<file path="config.mk">
export PLATFORM = ihp-sg13g2
export DESIGN_NAME = id_hazard_ctrl
export DESIGN_NICKNAME = d
export VERILOG_FILES = /design/src/rtl/id_hazard_ctrl.sv
export SDC_FILE = /design/constraint.sdc
export NUM_CORES = 1
export LEC_CHECK = 0
export ABC_AREA = 1
export BUFFER_PORTS_ARGS = -buffer_cell sg13g2_buf_4
export CORE_UTILIZATION = 48
export CTS_CLUSTER_SIZE = 5
export DETAILED_ROUTE_END_ITERATION = 7
export PLACE_DENSITY = 0.78
export SLEW_MARGIN = 25
export SYNTH_ARGS = -nofsm -noshare
export SYNTH_HDL_FRONTEND = slang
export SYNTH_SLANG_ARGS = --single-unit
</file>
<file path="constraint.sdc">
create_clock -name i_clk -period 1.46 [get_ports i_clk]
set_input_delay 0.146 -clock i_clk [delete_from_list [all_inputs] [get_ports i_clk]]
set_output_delay 0.146 -clock i_clk [all_outputs]
set_load 0.01 [all_outputs]
</file>
<file path="src/rtl/id_hazard_ctrl.sv">
// id_hazard_ctrl: ID-stage interlock controller.
// A two-slot scoreboard (EX, MEM) of in-flight register writers drives
// load-use / RAW stalls. Taken branches raise a multi-cycle fetch flush.
// Data-memory wait states freeze the whole interlock.
// All control outputs are combinational, so they reach the pipeline-register
// enables in the same cycle.
module id_hazard_ctrl #(
  parameter int FORWARDING   = 1,
  parameter int FLUSH_CYCLES = 2,
  parameter int CNT_W        = 16
) (
  input  logic             i_clk,
  input  logic             i_rst_n,
  input  logic             i_validID,
  input  logic [4:0]       i_rdReg1,
  input  logic [4:0]       i_rdReg2,
  input  logic [2:0]       i_ctrlMEM,
  input  logic [6:0]       i_ctrlWB,
  input  logic             i_brTaken,
  input  logic             i_memBusy,
  output logic             o_stallIF,
  output logic             o_stallID,
  output logic             o_stallEX,
  output logic             o_bubbleEX,
  output logic             o_flushIFID,
  output logic             o_flushIDEX,
  output logic [CNT_W-1:0] o_stallCnt
);

  typedef enum logic [0:0] {ST_RUN = 1'b0, ST_FLUSH = 1'b1} state_t;

  typedef struct packed {
    logic       valid;
    logic       reg_write;
    logic       mem_read;
    logic [4:0] rd;
  } slot_t;

  localparam slot_t      SLOT_EMPTY   = 8'h00;
  localparam bit         FWD_EN       = (FORWARDING != 32'sd0);
  localparam bit         FLUSH_MULTI  = (FLUSH_CYCLES > 32'sd1);
  localparam logic [3:0] FLUSH_RELOAD = 4'(FLUSH_CYCLES - 32'sd1);
  localparam logic [CNT_W-1:0] CNT_MAX = {CNT_W{1'b1}};

  // True when a live writer slot targets a nonzero source register of ID.
  function automatic logic slot_hits(input slot_t s, input logic [4:0] r1,
                                     input logic [4:0] r2);
    logic live;
    live = s.valid & s.reg_write & (s.rd != 5'd0);
    return live & (((r1 != 5'd0) & (r1 == s.rd)) | ((r2 != 5'd0) & (r2 == s.rd)));
  endfunction

  slot_t            ex_slot_r, mem_slot_r, id_slot_s;
  state_t           state_r, state_s;
  logic [3:0]       flush_cnt_r, flush_cnt_s;
  logic [CNT_W-1:0] stall_cnt_r;
  logic             live_r;
  logic             hazard_s, issue_s, slot_adv_s, fsm_adv_s;
  logic             stall_if_s, stall_id_s, stall_ex_s, bubble_s, flush_ifid_s, flush_idex_s;
  logic             unused_ctrl_s;

  // Branch, MemWrite and MemtoReg do not affect the interlock.
  assign unused_ctrl_s = ^{i_ctrlMEM[2], i_ctrlMEM[0], i_ctrlWB[5]};

  // Hazard detection against the EX slot (and MEM slot without forwarding).
  always_comb begin
    logic ex_hit, mem_hit;
    ex_hit  = slot_hits(ex_slot_r, i_rdReg1, i_rdReg2);
    mem_hit = slot_hits(mem_slot_r, i_rdReg1, i_rdReg2);
    if (FWD_EN) begin
      hazard_s = i_validID & ex_hit & ex_slot_r.mem_read;
    end else begin
      hazard_s = i_validID & (ex_hit | mem_hit);
    end
  end

  // Prioritised control outputs; forced quiet until one edge after reset release.
  always_comb begin
    stall_if_s   = 1'b0;
    stall_id_s   = 1'b0;
    stall_ex_s   = 1'b0;
    bubble_s     = 1'b0;
    flush_ifid_s = 1'b0;
    flush_idex_s = 1'b0;
    if (!live_r) begin
      stall_if_s = 1'b0;
    end else if (i_memBusy) begin
      stall_if_s = 1'b1;
      stall_id_s = 1'b1;
      stall_ex_s = 1'b1;
    end else if (i_brTaken) begin
      flush_ifid_s = 1'b1;
      flush_idex_s = 1'b1;
    end else if (state_r == ST_FLUSH) begin
      flush_ifid_s = 1'b1;
    end else if (hazard_s) begin
      stall_if_s = 1'b1;
      stall_id_s = 1'b1;
      bubble_s   = 1'b1;
    end else begin
      stall_if_s = 1'b0;
    end
  end

  // Issue decision and the slot image of the ID instruction.
  always_comb begin
    issue_s    = i_validID & ~hazard_s & ~flush_ifid_s & ~flush_idex_s;
    slot_adv_s = ~live_r | ~i_memBusy;
    fsm_adv_s  = live_r & ~i_memBusy;
    id_slot_s  = {1'b1, i_ctrlWB[6], i_ctrlMEM[1], i_ctrlWB[4:0]};
  end

  // Flush FSM next-state: load on a taken branch, count down, reload on a new branch.
  always_comb begin
    state_s     = state_r;
    flush_cnt_s = flush_cnt_r;
    case (state_r)
      ST_RUN: begin
        if (fsm_adv_s && i_brTaken && FLUSH_MULTI) begin
          state_s     = ST_FLUSH;
          flush_cnt_s = FLUSH_RELOAD;
        end else begin
          state_s = ST_RUN;
        end
      end
      ST_FLUSH: begin
        if (!fsm_adv_s) begin
          state_s = ST_FLUSH;
        end else if (i_brTaken) begin
          flush_cnt_s = FLUSH_RELOAD;
        end else if (flush_cnt_r <= 4'd1) begin
          state_s     = ST_RUN;
          flush_cnt_s = 4'd0;
        end else begin
          flush_cnt_s = flush_cnt_r - 4'd1;
        end
      end
      default: begin
        state_s     = ST_RUN;
        flush_cnt_s = 4'd0;
      end
    endcase
  end

  // Reset-release flag plus FSM state register.
  always_ff @(posedge i_clk or negedge i_rst_n) begin
    if (!i_rst_n) begin
      live_r      <= 1'b0;
      state_r     <= ST_RUN;
      flush_cnt_r <= 4'd0;
    end else begin
      live_r      <= 1'b1;
      state_r     <= state_s;
      flush_cnt_r <= flush_cnt_s;
    end
  end

  // Writer scoreboard: shift EX into MEM and capture the issued ID instruction.
  always_ff @(posedge i_clk or negedge i_rst_n) begin
    if (!i_rst_n) begin
      ex_slot_r  <= SLOT_EMPTY;
      mem_slot_r <= SLOT_EMPTY;
    end else if (slot_adv_s) begin
      mem_slot_r <= ex_slot_r;
      ex_slot_r  <= issue_s ? id_slot_s : SLOT_EMPTY;
    end else begin
      mem_slot_r <= mem_slot_r;
      ex_slot_r  <= ex_slot_r;
    end
  end

  // Saturating count of cycles in which fetch is held.
  always_ff @(posedge i_clk or negedge i_rst_n) begin
    if (!i_rst_n) begin
      stall_cnt_r <= {CNT_W{1'b0}};
    end else if (stall_if_s && (stall_cnt_r != CNT_MAX)) begin
      stall_cnt_r <= stall_cnt_r + CNT_W'(1);
    end else begin
      stall_cnt_r <= stall_cnt_r;
    end
  end

  assign o_stallIF   = stall_if_s;
  assign o_stallID   = stall_id_s;
  assign o_stallEX   = stall_ex_s;
  assign o_bubbleEX  = bubble_s;
  assign o_flushIFID = flush_ifid_s;
  assign o_flushIDEX = flush_idex_s;
  assign o_stallCnt  = stall_cnt_r;

endmodule

</file>
==> key figures, run 1 <==
Synth
  • Post-synth top area cell: sg13g2_dfrbpq_1
  • Cells after Synth: 205
  • Fraction of synthesized area in multiplexers: 0%
  • Simple-gate share of the synthesized area: 28.5%
  • Synth warn: 1
  • Dominant register cell in the synthesized netlist: sg13g2_dfrbpq_1
  • Register bit count reported by yosys: 30
  • Summed instance area of the synthesized netlist: 3030 µm²
  • Main combinational cell family by area after synthesis: simple AND/OR/NAND/NOR gates
  • Net count after synthesis: 230
  • Unique masters post-synth: 24
  • Complex-gate fraction of the synthesized area: 5.57%
  • Xor and xnor area share after synthesis: 10.1%
  • Part of the Yosys area used for sequential elements: 48.5%
  • Ranking of synthesized cells by area: sg13g2_dfrbpq_1 (49%), sg13g2_nand2_1 (11%), sg13g2_xnor2_1 (6.2%), sg13g2_nand3_1 (6.0%), sg13g2_inv_1 (4.7%)
  • Average cell area after synthesis: 14.8 µm²
  • Top-area cell type share of the netlist area: 48.5%

STA
  • Fmax: 0.659 GHz
  • Worst rel slew slack: 88.3%
  • Final number of max-transition violations: 0
  • Number of hold violations in the final report: 0
  • Number of max-fanout violations in the final report: 0
  • Final setup margin: -0.0580 ns
  • Clock tree skew after final layout: 0.00618 ns
  • RSZ-0062 raised after global routing: true
  • Final setup violation count: 15
  • Fin crit share: 104%
  • Setup total negative slack: -0.483 ns
  • Slew at the pin closest to its max-slew limit: 0.293 ns
  • Final period demand of the worst path: 1.52 ns

Global routing
  • Number of global-route vias before repair: 1469
  • GR Layer Usage Metal4: 0%
  • Pin count of the biggest net entering global routing: 9
  • Wire length of the first global-routing pass: 9320 µm
  • GRT Residual Overflow: 0
  • Metal3 Use GR: 9.91%
  • Overall routing resource usage: 6.65%
  • Peak-usage layer in the global routing report: Metal2
  • Number of antenna violations at the first check in global routing: 0
  • Metal2 demand-to-capacity share in global routing: 17.6%

Drt
  • Average routed wire per standard cell: 20.4 µm
  • Initial DRC Count: 102
  • Detailed Route WL: 6320 µm
  • Total number of vias: 1635
  • DRT Pass-1 Iters: 4
  • Post-DRT Antenna Nets: 0
  • Drt drc: 0
  • Via/cell ratio: 5.29

Clocking
  • Clock-pin slew on the worst setup and hold paths: 0.04 ns
  • Clock insertion delay at the later pin of the skew report: 0.22 ns
  • Number of levels in the clock H-tree: 3
  • Total of hold buffers inserted after clock tree synthesis: 0
  • Largest buffer count on any clock path: 2
  • Clock root buffer: sg13g2_buf_4
  • Sinks on the clock net: 30
  • Clock tree from TritonCTS: built
  • Number of CTS-inserted buffers: 9

Worst setup path
  • Data arrival time of the critical path: 1.62 ns
  • Critical Path Sink Type: register
  • Worst path required time: 1.56 ns
  • Reg2reg setup slack: -0.06 ns
  • Startpoint of the most critical register-to-register path: o_stallCnt[1]
  • Worst Reg-to-Reg Cells: 16
  • Critical path buffer and inverter count: 10
  • Critical path fanouts, max: 3
  • Slowest cell delay on critical path: 0.19 ns
  • Total number of cells along the worst setup path: 16
  • Most frequent CP cell: sg13g2_buf_1
  • Slowest-stage cell, CP: sg13g2_dfrbpq_2
  • Worst path top cell family by delay: buffers and inverters
  • Crit Path Class: register to register
  • Reg-to-reg critical path endpoint: o_stallCnt[6]
  • Chain of cells forming the critical path: nand2_2 -> nor3_2 -> buf_1 -> buf_1 -> buf_1 -> buf_1 -> buf_1 -> buf_1 -> buf_1 -> buf_1 -> buf_1 -> buf_1 -> nand3_1 -> xnor2_1 -> nand3_1 -> nand2_1
  • CP startpoint kind: register

Worst hold path
  • Hold Path End: ex_slot_r[2]
  • Hold crit path type: primary input to register
  • Hold path startpoint: i_ctrlWB[2]
  • Number of cells traversed by the worst hold path: 3

Placed design
  • Port bufs: 43
  • Final Wtd Congestion: 0.482
  • DP HPWL: 4440 µm

Flow run
  • Number of max-capacitance violations reported: 0

Floorplan
  • I/O pin count: 47
  • Die span in y: 114 µm
  • Number of tapcells: 0
  • Row cnt: 20
  • Core region area: 5950 µm²
  • Die X: 114 µm
  • Full die area: 13100 µm²
  • Initial standard-cell utilization of the core: 50.9%

Finish
  • Share of cells above drive strength 1: 32.4%
  • Number of diodes: 0
  • Final design utilization: 72.5%
  • Synth-to-Final Area Change: 42.5%
  • Final #Nets: 329

Run status
  • Violated checks: negative setup slack
  • Status: finished with violations

Power
  • Power density of the placed cells: 496 nW/µm²
  • Total power after layout: 2.14 mW
  • Peak ir drop on the vdd network: 6.54 mV
  • Lkg Pwr: 132 nW
Yosys cell counts (4+ instances only):
| cell type | number |
|---|---|
| sg13g2_xnor2_1 | 13 |
| sg13g2_nand2_1 | 45 |
| sg13g2_inv_1 | 26 |
| sg13g2_xor2_1 | 8 |
| sg13g2_nor2_1 | 17 |
| sg13g2_nand4_1 | 4 |
| sg13g2_nand3_1 | 20 |
| sg13g2_nor3_1 | 4 |
| sg13g2_dfrbpq_1 | 30 |
| sg13g2_o21ai_1 | 13 |
how the worst max path moves through the flow:
stage | startpoint | endpoint | slack [ns]
after CTS | o_stallCnt[0] | o_stallCnt[9] | -0.03
after floorplan | o_stallCnt[0] | o_stallCnt[4] | -0.16
after global placement | o_stallCnt[3] | o_stallCnt[5] | 0.02
final | o_stallCnt[1] | o_stallCnt[6] | -0.06
after detailed placement | o_stallCnt[3] | o_stallCnt[5] | -0.06
after global routing | o_stallCnt[1] | o_stallCnt[9] | -0.20
routing by layer:
metal,up-vias,wire length [µm]
Metal1,890,-
Metal2,711,3600
Metal4,0,164
Metal3,34,2550
Metal5,-,0
cell type report:
type | instances | area, µm²
Timing Repair Buffer | 93 | 1070
Tie cell | 1 | 7.26
Fill cell | 288 | 1630
Multi-Input combinational cell | 142 | 1420
Clock inverter | 2 | 10.9
Clock buffer | 14 | 167
Inverter | 27 | 156
Sequential cell | 30 | 1490
repair_timing:
action | CTS | global route
setup buffers | 4 | 22
endpoints found under the setup margin | 14 | 19
endpoints found under the hold margin | 0 | 0
pin swaps | 2 | 6
gates resized for setup | 10 | 25
logic make-up (layout without fill, tap and decap cells):
kind of cell	count (synthesis)	after routing
buf+inv	32	136
flops	30	30
compound gates	18	18
xor+xnor	21	21
other cells	1	1
simple gates	103	103
per-stage QoR:
step	std cells	hold slack, ns	setup slack, ns	area [µm²]
after floorplan	205	0.243	-0.156	3040
after global placement	268	0.273	0.0217	3810
after detailed placement	268	0.272	-0.0558	3810
after CTS	288	0.0774	-0.0328	4060
after global routing	309	0.0614	-0.200	4320
final	309	0.0875	-0.0580	4320
power by group:
part	internal, mW	switching, mW	total, mW
registers	1.23	0.0417	1.27
logic	0.201	0.194	0.395
clock network	0.267	0.206	0.474
layout by cell type, fill, tap and decap left out:
cell              n
sg13g2_nand2_1   29
sg13g2_nand2b_1   1
sg13g2_dfrbpq_1  21
sg13g2_nand2_2   19
sg13g2_buf_1     45
sg13g2_a21oi_1    3
sg13g2_nor3_2     3
sg13g2_nor2_2     1
sg13g2_nor2b_1    1
sg13g2_tiehi      1
sg13g2_nor4_1     1
sg13g2_xor2_1     8
sg13g2_o21ai_1   13
sg13g2_inv_2      2
sg13g2_nand3_1   20
sg13g2_a21o_1     1
sg13g2_xnor2_1   13
sg13g2_inv_4      1
sg13g2_inv_1     26
sg13g2_nor2b_2    2
sg13g2_dfrbpq_2   9
sg13g2_nor4_2     1
sg13g2_nor3_1     4
sg13g2_buf_4     51
sg13g2_buf_2      6
sg13g2_nand3b_1   1
sg13g2_nand4_1    4
sg13g2_buf_8      5
sg13g2_a22oi_1    1
sg13g2_nor2_1    16
worst min-delay path: stages:
cell            delay, ns
sg13g2_buf_4         0.06
sg13g2_nand2_1       0.04
sg13g2_o21ai_1       0.04
flip-flops by register name (all words and copies together), names as in the netlist:
register / count
o_stallCnt: 16
ex_slot_r: 8
flush_cnt_r: 4
live_r: 1
state_r: 1
Note: power is estimated with default switching activity, not from simulation.
==> run 2, diff against run 1 <==
==> config.mk (replaced) <==
export PLATFORM = ihp-sg13g2
export DESIGN_NAME = id_hazard_ctrl
export DESIGN_NICKNAME = d
export VERILOG_FILES = /design/src/rtl/id_hazard_ctrl.sv
export SDC_FILE = /design/constraint.sdc
export NUM_CORES = 1
export LEC_CHECK = 0
export BUFFER_PORTS_ARGS = -buffer_cell sg13g2_buf_4
export CORE_UTILIZATION = 49
export CTS_BUF_LIST = sg13g2_buf_8
export CTS_CLUSTER_SIZE = 5
export DETAILED_ROUTE_END_ITERATION = 7
export PLACE_DENSITY = 0.8
export SLEW_MARGIN = 20
export SYNTH_ARGS = -nofsm -noshare
export SYNTH_HDL_FRONTEND = slang
export SYNTH_SLANG_ARGS = --single-unit
==> run 2 against run 1 <==
The run now ends clean. Synthesized area down 7.7%. Combinational power fell by 25%. Clock skew decreased by 0.0047 ns. Die area shrank 6.7%. Global-route usage fell by 0.36 points. Non-clock buffer count down 32.
==> key figures, run 2 <==
Placed design
  • DP HPWL: 4080 µm (was 4440 µm)
  • Pre-CTS setup slack: 0.0529 ns (was -0.0558 ns)
  • Port bufs: 43 (unchanged)
  • Final Wtd Congestion: 0.506 (was 0.482)

Worst hold path
  • Hold crit path type: primary input to register (unchanged)
  • Number of cells traversed by the worst hold path: 2 (was 3)

Global routing
  • Metal2 demand-to-capacity share in global routing: 14.9% (was 17.6%)
  • Number of global-route vias before repair: 1336 (was 1469)
  • GR Layer Usage Metal4: 0.118% (was 0%)
  • Number of antenna violations at the first check in global routing: 0 (unchanged)
  • Metal3 Use GR: 10.6% (was 9.91%)
  • Peak-usage layer in the global routing report: Metal2 (unchanged)
  • GRT Residual Overflow: 0 (unchanged)
  • Pin count of the biggest net entering global routing: 9 (unchanged)
  • Overall routing resource usage: 6.28% (was 6.65%)
  • Wire length of the first global-routing pass: 8290 µm (was 9320 µm)

Worst setup path
  • Worst Reg-to-Reg Cells: 9 (was 16)
  • Crit Path Class: register to output port (was register to register)
  • Critical path fanouts, max: 4 (was 3)
  • Critical Path Sink Type: output port (was register)
  • CP startpoint kind: register (unchanged)
  • Data arrival time of the critical path: 1.22 ns (was 1.62 ns)
  • Reg2reg setup slack: 0.1 ns (was -0.06 ns)
  • Worst path required time: 1.31 ns (was 1.56 ns)

STA
  • Final number of max-transition violations: 0 (unchanged)
  • Number of hold violations in the final report: 0 (unchanged)
  • Clock tree skew after final layout: 0.00152 ns (was 0.00618 ns)
  • Worst rel slew slack: 90.9% (was 88.3%)
  • Setup total negative slack: 0 ns (was -0.483 ns)
  • Final period demand of the worst path: 1.36 ns (was 1.52 ns)
  • Slew at the pin closest to its max-slew limit: 0.229 ns (was 0.293 ns)
  • Fmax: 0.734 GHz (was 0.659 GHz)
  • Number of max-fanout violations in the final report: 0 (unchanged)
  • Fin crit share: 93.3% (was 104%)
  • Final setup violation count: 0 (was 15)
  • Final setup margin: 0.0985 ns (was -0.0580 ns)

Drt
  • Post-DRT Antenna Nets: 0 (unchanged)
  • Average routed wire per standard cell: 23.6 µm (was 20.4 µm)
  • Total number of vias: 1287 (was 1635)
  • Drt drc: 0 (unchanged)
  • Via/cell ratio: 5.80 (was 5.29)
  • DRT Pass-1 Iters: 4 (unchanged)
  • Detailed Route WL: 5250 µm (was 6320 µm)
  • Initial DRC Count: 58 (was 102)

Finish
  • Share of cells above drive strength 1: 29.7% (was 32.4%)
  • Filler Cell Count: 241 (was 288)
  • Flip-flop count of the largest register after layout: 16 (unchanged)
  • Synth-to-Final Area Change: 35.0% (was 42.5%)
  • Most common cell after layout, fill and taps aside: sg13g2_buf_4 (unchanged)
  • Number of diodes: 0 (unchanged)
  • Final design utilization: 70.2% (was 72.5%)
  • Final #Nets: 247 (was 329)
  • Area taken by multi-input logic gates: 1240 µm² (was 1420 µm²)
  • Most used cells in the layout excluding fill and tap cells: sg13g2_buf_4 (42), sg13g2_dfrbpq_1 (26), sg13g2_buf_1 (14) (was sg13g2_buf_4 (51), sg13g2_buf_1 (45), sg13g2_nand2_1 (29))
  • Area taken by flip-flops and latches: 1480 µm² (was 1490 µm²)

Floorplan
  • Core region area: 5380 µm² (was 5950 µm²)
  • Number of tapcells: 0 (unchanged)
  • I/O pin count: 47 (unchanged)
  • Die span in y: 111 µm (was 114 µm)
  • Die X: 111 µm (was 114 µm)
  • Row cnt: 19 (was 20)
  • Initial standard-cell utilization of the core: 52.0% (was 50.9%)
  • Full die area: 12200 µm² (was 13100 µm²)

Synth
  • Ranking of synthesized cells by area: sg13g2_dfrbpq_1 (53%), sg13g2_xnor2_1 (6.7%), sg13g2_xor2_1 (4.7%), sg13g2_a21o_1 (4.5%), sg13g2_nand4_1 (3.9%) (was sg13g2_dfrbpq_1 (49%), sg13g2_nand2_1 (11%), sg13g2_xnor2_1 (6.2%), sg13g2_nand3_1 (6.0%), sg13g2_inv_1 (4.7%))
  • Most numerous cell in the Yosys netlist: sg13g2_dfrbpq_1 (was sg13g2_nand2_1)
  • Cells after Synth: 155 (was 205)
  • List of most frequent post-synthesis cells: sg13g2_dfrbpq_1 (30), sg13g2_xnor2_1 (13) (was sg13g2_nand2_1 (45), sg13g2_dfrbpq_1 (30), sg13g2_inv_1 (26))
  • Dominant register cell in the synthesized netlist: sg13g2_dfrbpq_1 (unchanged)
  • Average cell area after synthesis: 18.0 µm² (was 14.8 µm²)
  • Synth warn: 1 (unchanged)
  • Unique masters post-synth: 28 (was 24)
  • Part of the Yosys area used for sequential elements: 52.6% (was 48.5%)
  • Post-synth top area cell: sg13g2_dfrbpq_1 (unchanged)
  • Net count after synthesis: 180 (was 230)
  • Register bit count reported by yosys: 30 (unchanged)
  • Summed instance area of the synthesized netlist: 2800 µm² (was 3030 µm²)
  • Top-area cell type share of the netlist area: 52.6% (was 48.5%)

Clocking
  • Clock tree from TritonCTS: built (unchanged)
  • Total of hold buffers inserted after clock tree synthesis: 0 (unchanged)
  • Largest buffer count on any clock path: 2 (unchanged)
  • Number of CTS-inserted buffers: 9 (unchanged)
  • Sinks on the clock net: 30 (unchanged)
  • Number of levels in the clock H-tree: 3 (unchanged)
  • Clock root buffer: sg13g2_buf_8 (was sg13g2_buf_4)
  • Clock-pin slew on the worst setup and hold paths: 0.02 ns (was 0.04 ns)
  • Clock insertion delay at the later pin of the skew report: 0.17 ns (was 0.22 ns)

Flow run
  • Number of max-capacitance violations reported: 0 (unchanged)

Run status
  • Status: finished clean (was finished with violations)

Power
  • Power density of the placed cells: 609 nW/µm² (was 496 nW/µm²)
  • Peak ir drop on the vdd network: 7.38 mV (was 6.54 mV)
  • Lkg Pwr: 132 nW (about the same)
## run 2: layout make-up
type / instances / share of cell area (%)
timing repair buffer: 61 / 20.8
sequential: 30 / 39.1
clock inverter: 2 / 0.288
tie: 1 / 0.192
clock buffer: 9 / 5.62
inverter: 7 / 1.01
multi-input combinational: 112 / 33.0
## run 2: metal layers
layer,up-vias,routed length (µm)
Metal1,687,-
Metal2,571,2730
Metal3,29,2420
Metal4,0,103
Metal5,-,0
## run 2: path summary, 6_finish.rpt
kind,to,startpoint
max,o_bubbleEX,ex_slot_r[0]
min,ex_slot_r[3],i_ctrlWB[3]
max reg2reg,o_stallCnt[9],ex_slot_r[0]
min reg2reg,o_stallCnt[3],o_stallCnt[3]
max in group asynchronous,ex_slot_r[2],i_rst_n
min in group asynchronous,o_stallCnt[2],i_rst_n
## run 2: metrics by stage
stage	std cells	area [µm²]	hold WS (ns)	total power, mW
3_3_place_gp	203	3430	0.284	1.59
3_5_place_dp	203	3430	0.291	1.61
4_1_cts	218	3700	0.161	2.30
2_1_floorplan	155	2800	0.243	1.43
6_report	222	3780	0.165	2.30
5_1_grt	222	3780	0.148	2.39
## run 2: critical path, cell delays in order (launching register included)
cell	delay (ns)
sg13g2_dfrbpq_2	0.20
sg13g2_xor2_1	0.12
sg13g2_nor4_2	0.14
sg13g2_a22oi_1	0.12
sg13g2_buf_1	0.09
sg13g2_nand2b_2	0.11
sg13g2_nor4_2	0.14
sg13g2_buf_4	0.13
## run 2: cell families after synthesis
logic type | count (synthesis) | synth area share (%)
and+or+nand+nor | 67 | 22.4
DFF | 30 | 52.6
other | 1 | 0.260
xor gates and xnor gates | 22 | 11.4
buffers and inverters | 12 | 3.89
AOI/OAI and AO/OA | 21 | 8.18
muxes | 2 | 1.30
## run 2: power breakdown
group	switching, mW	internal (mW)	total [mW]
clock network	0.229	0.455	0.684
registers	0.0702	1.25	1.32
logic	0.120	0.177	0.297
total	0.420	1.88	2.30
## run 2: repair_timing
action,in CTS,in global routing
setup buffers,4,7
gates resized for setup,4,9
pin swaps,2,6
endpoints found under the setup margin,2,11
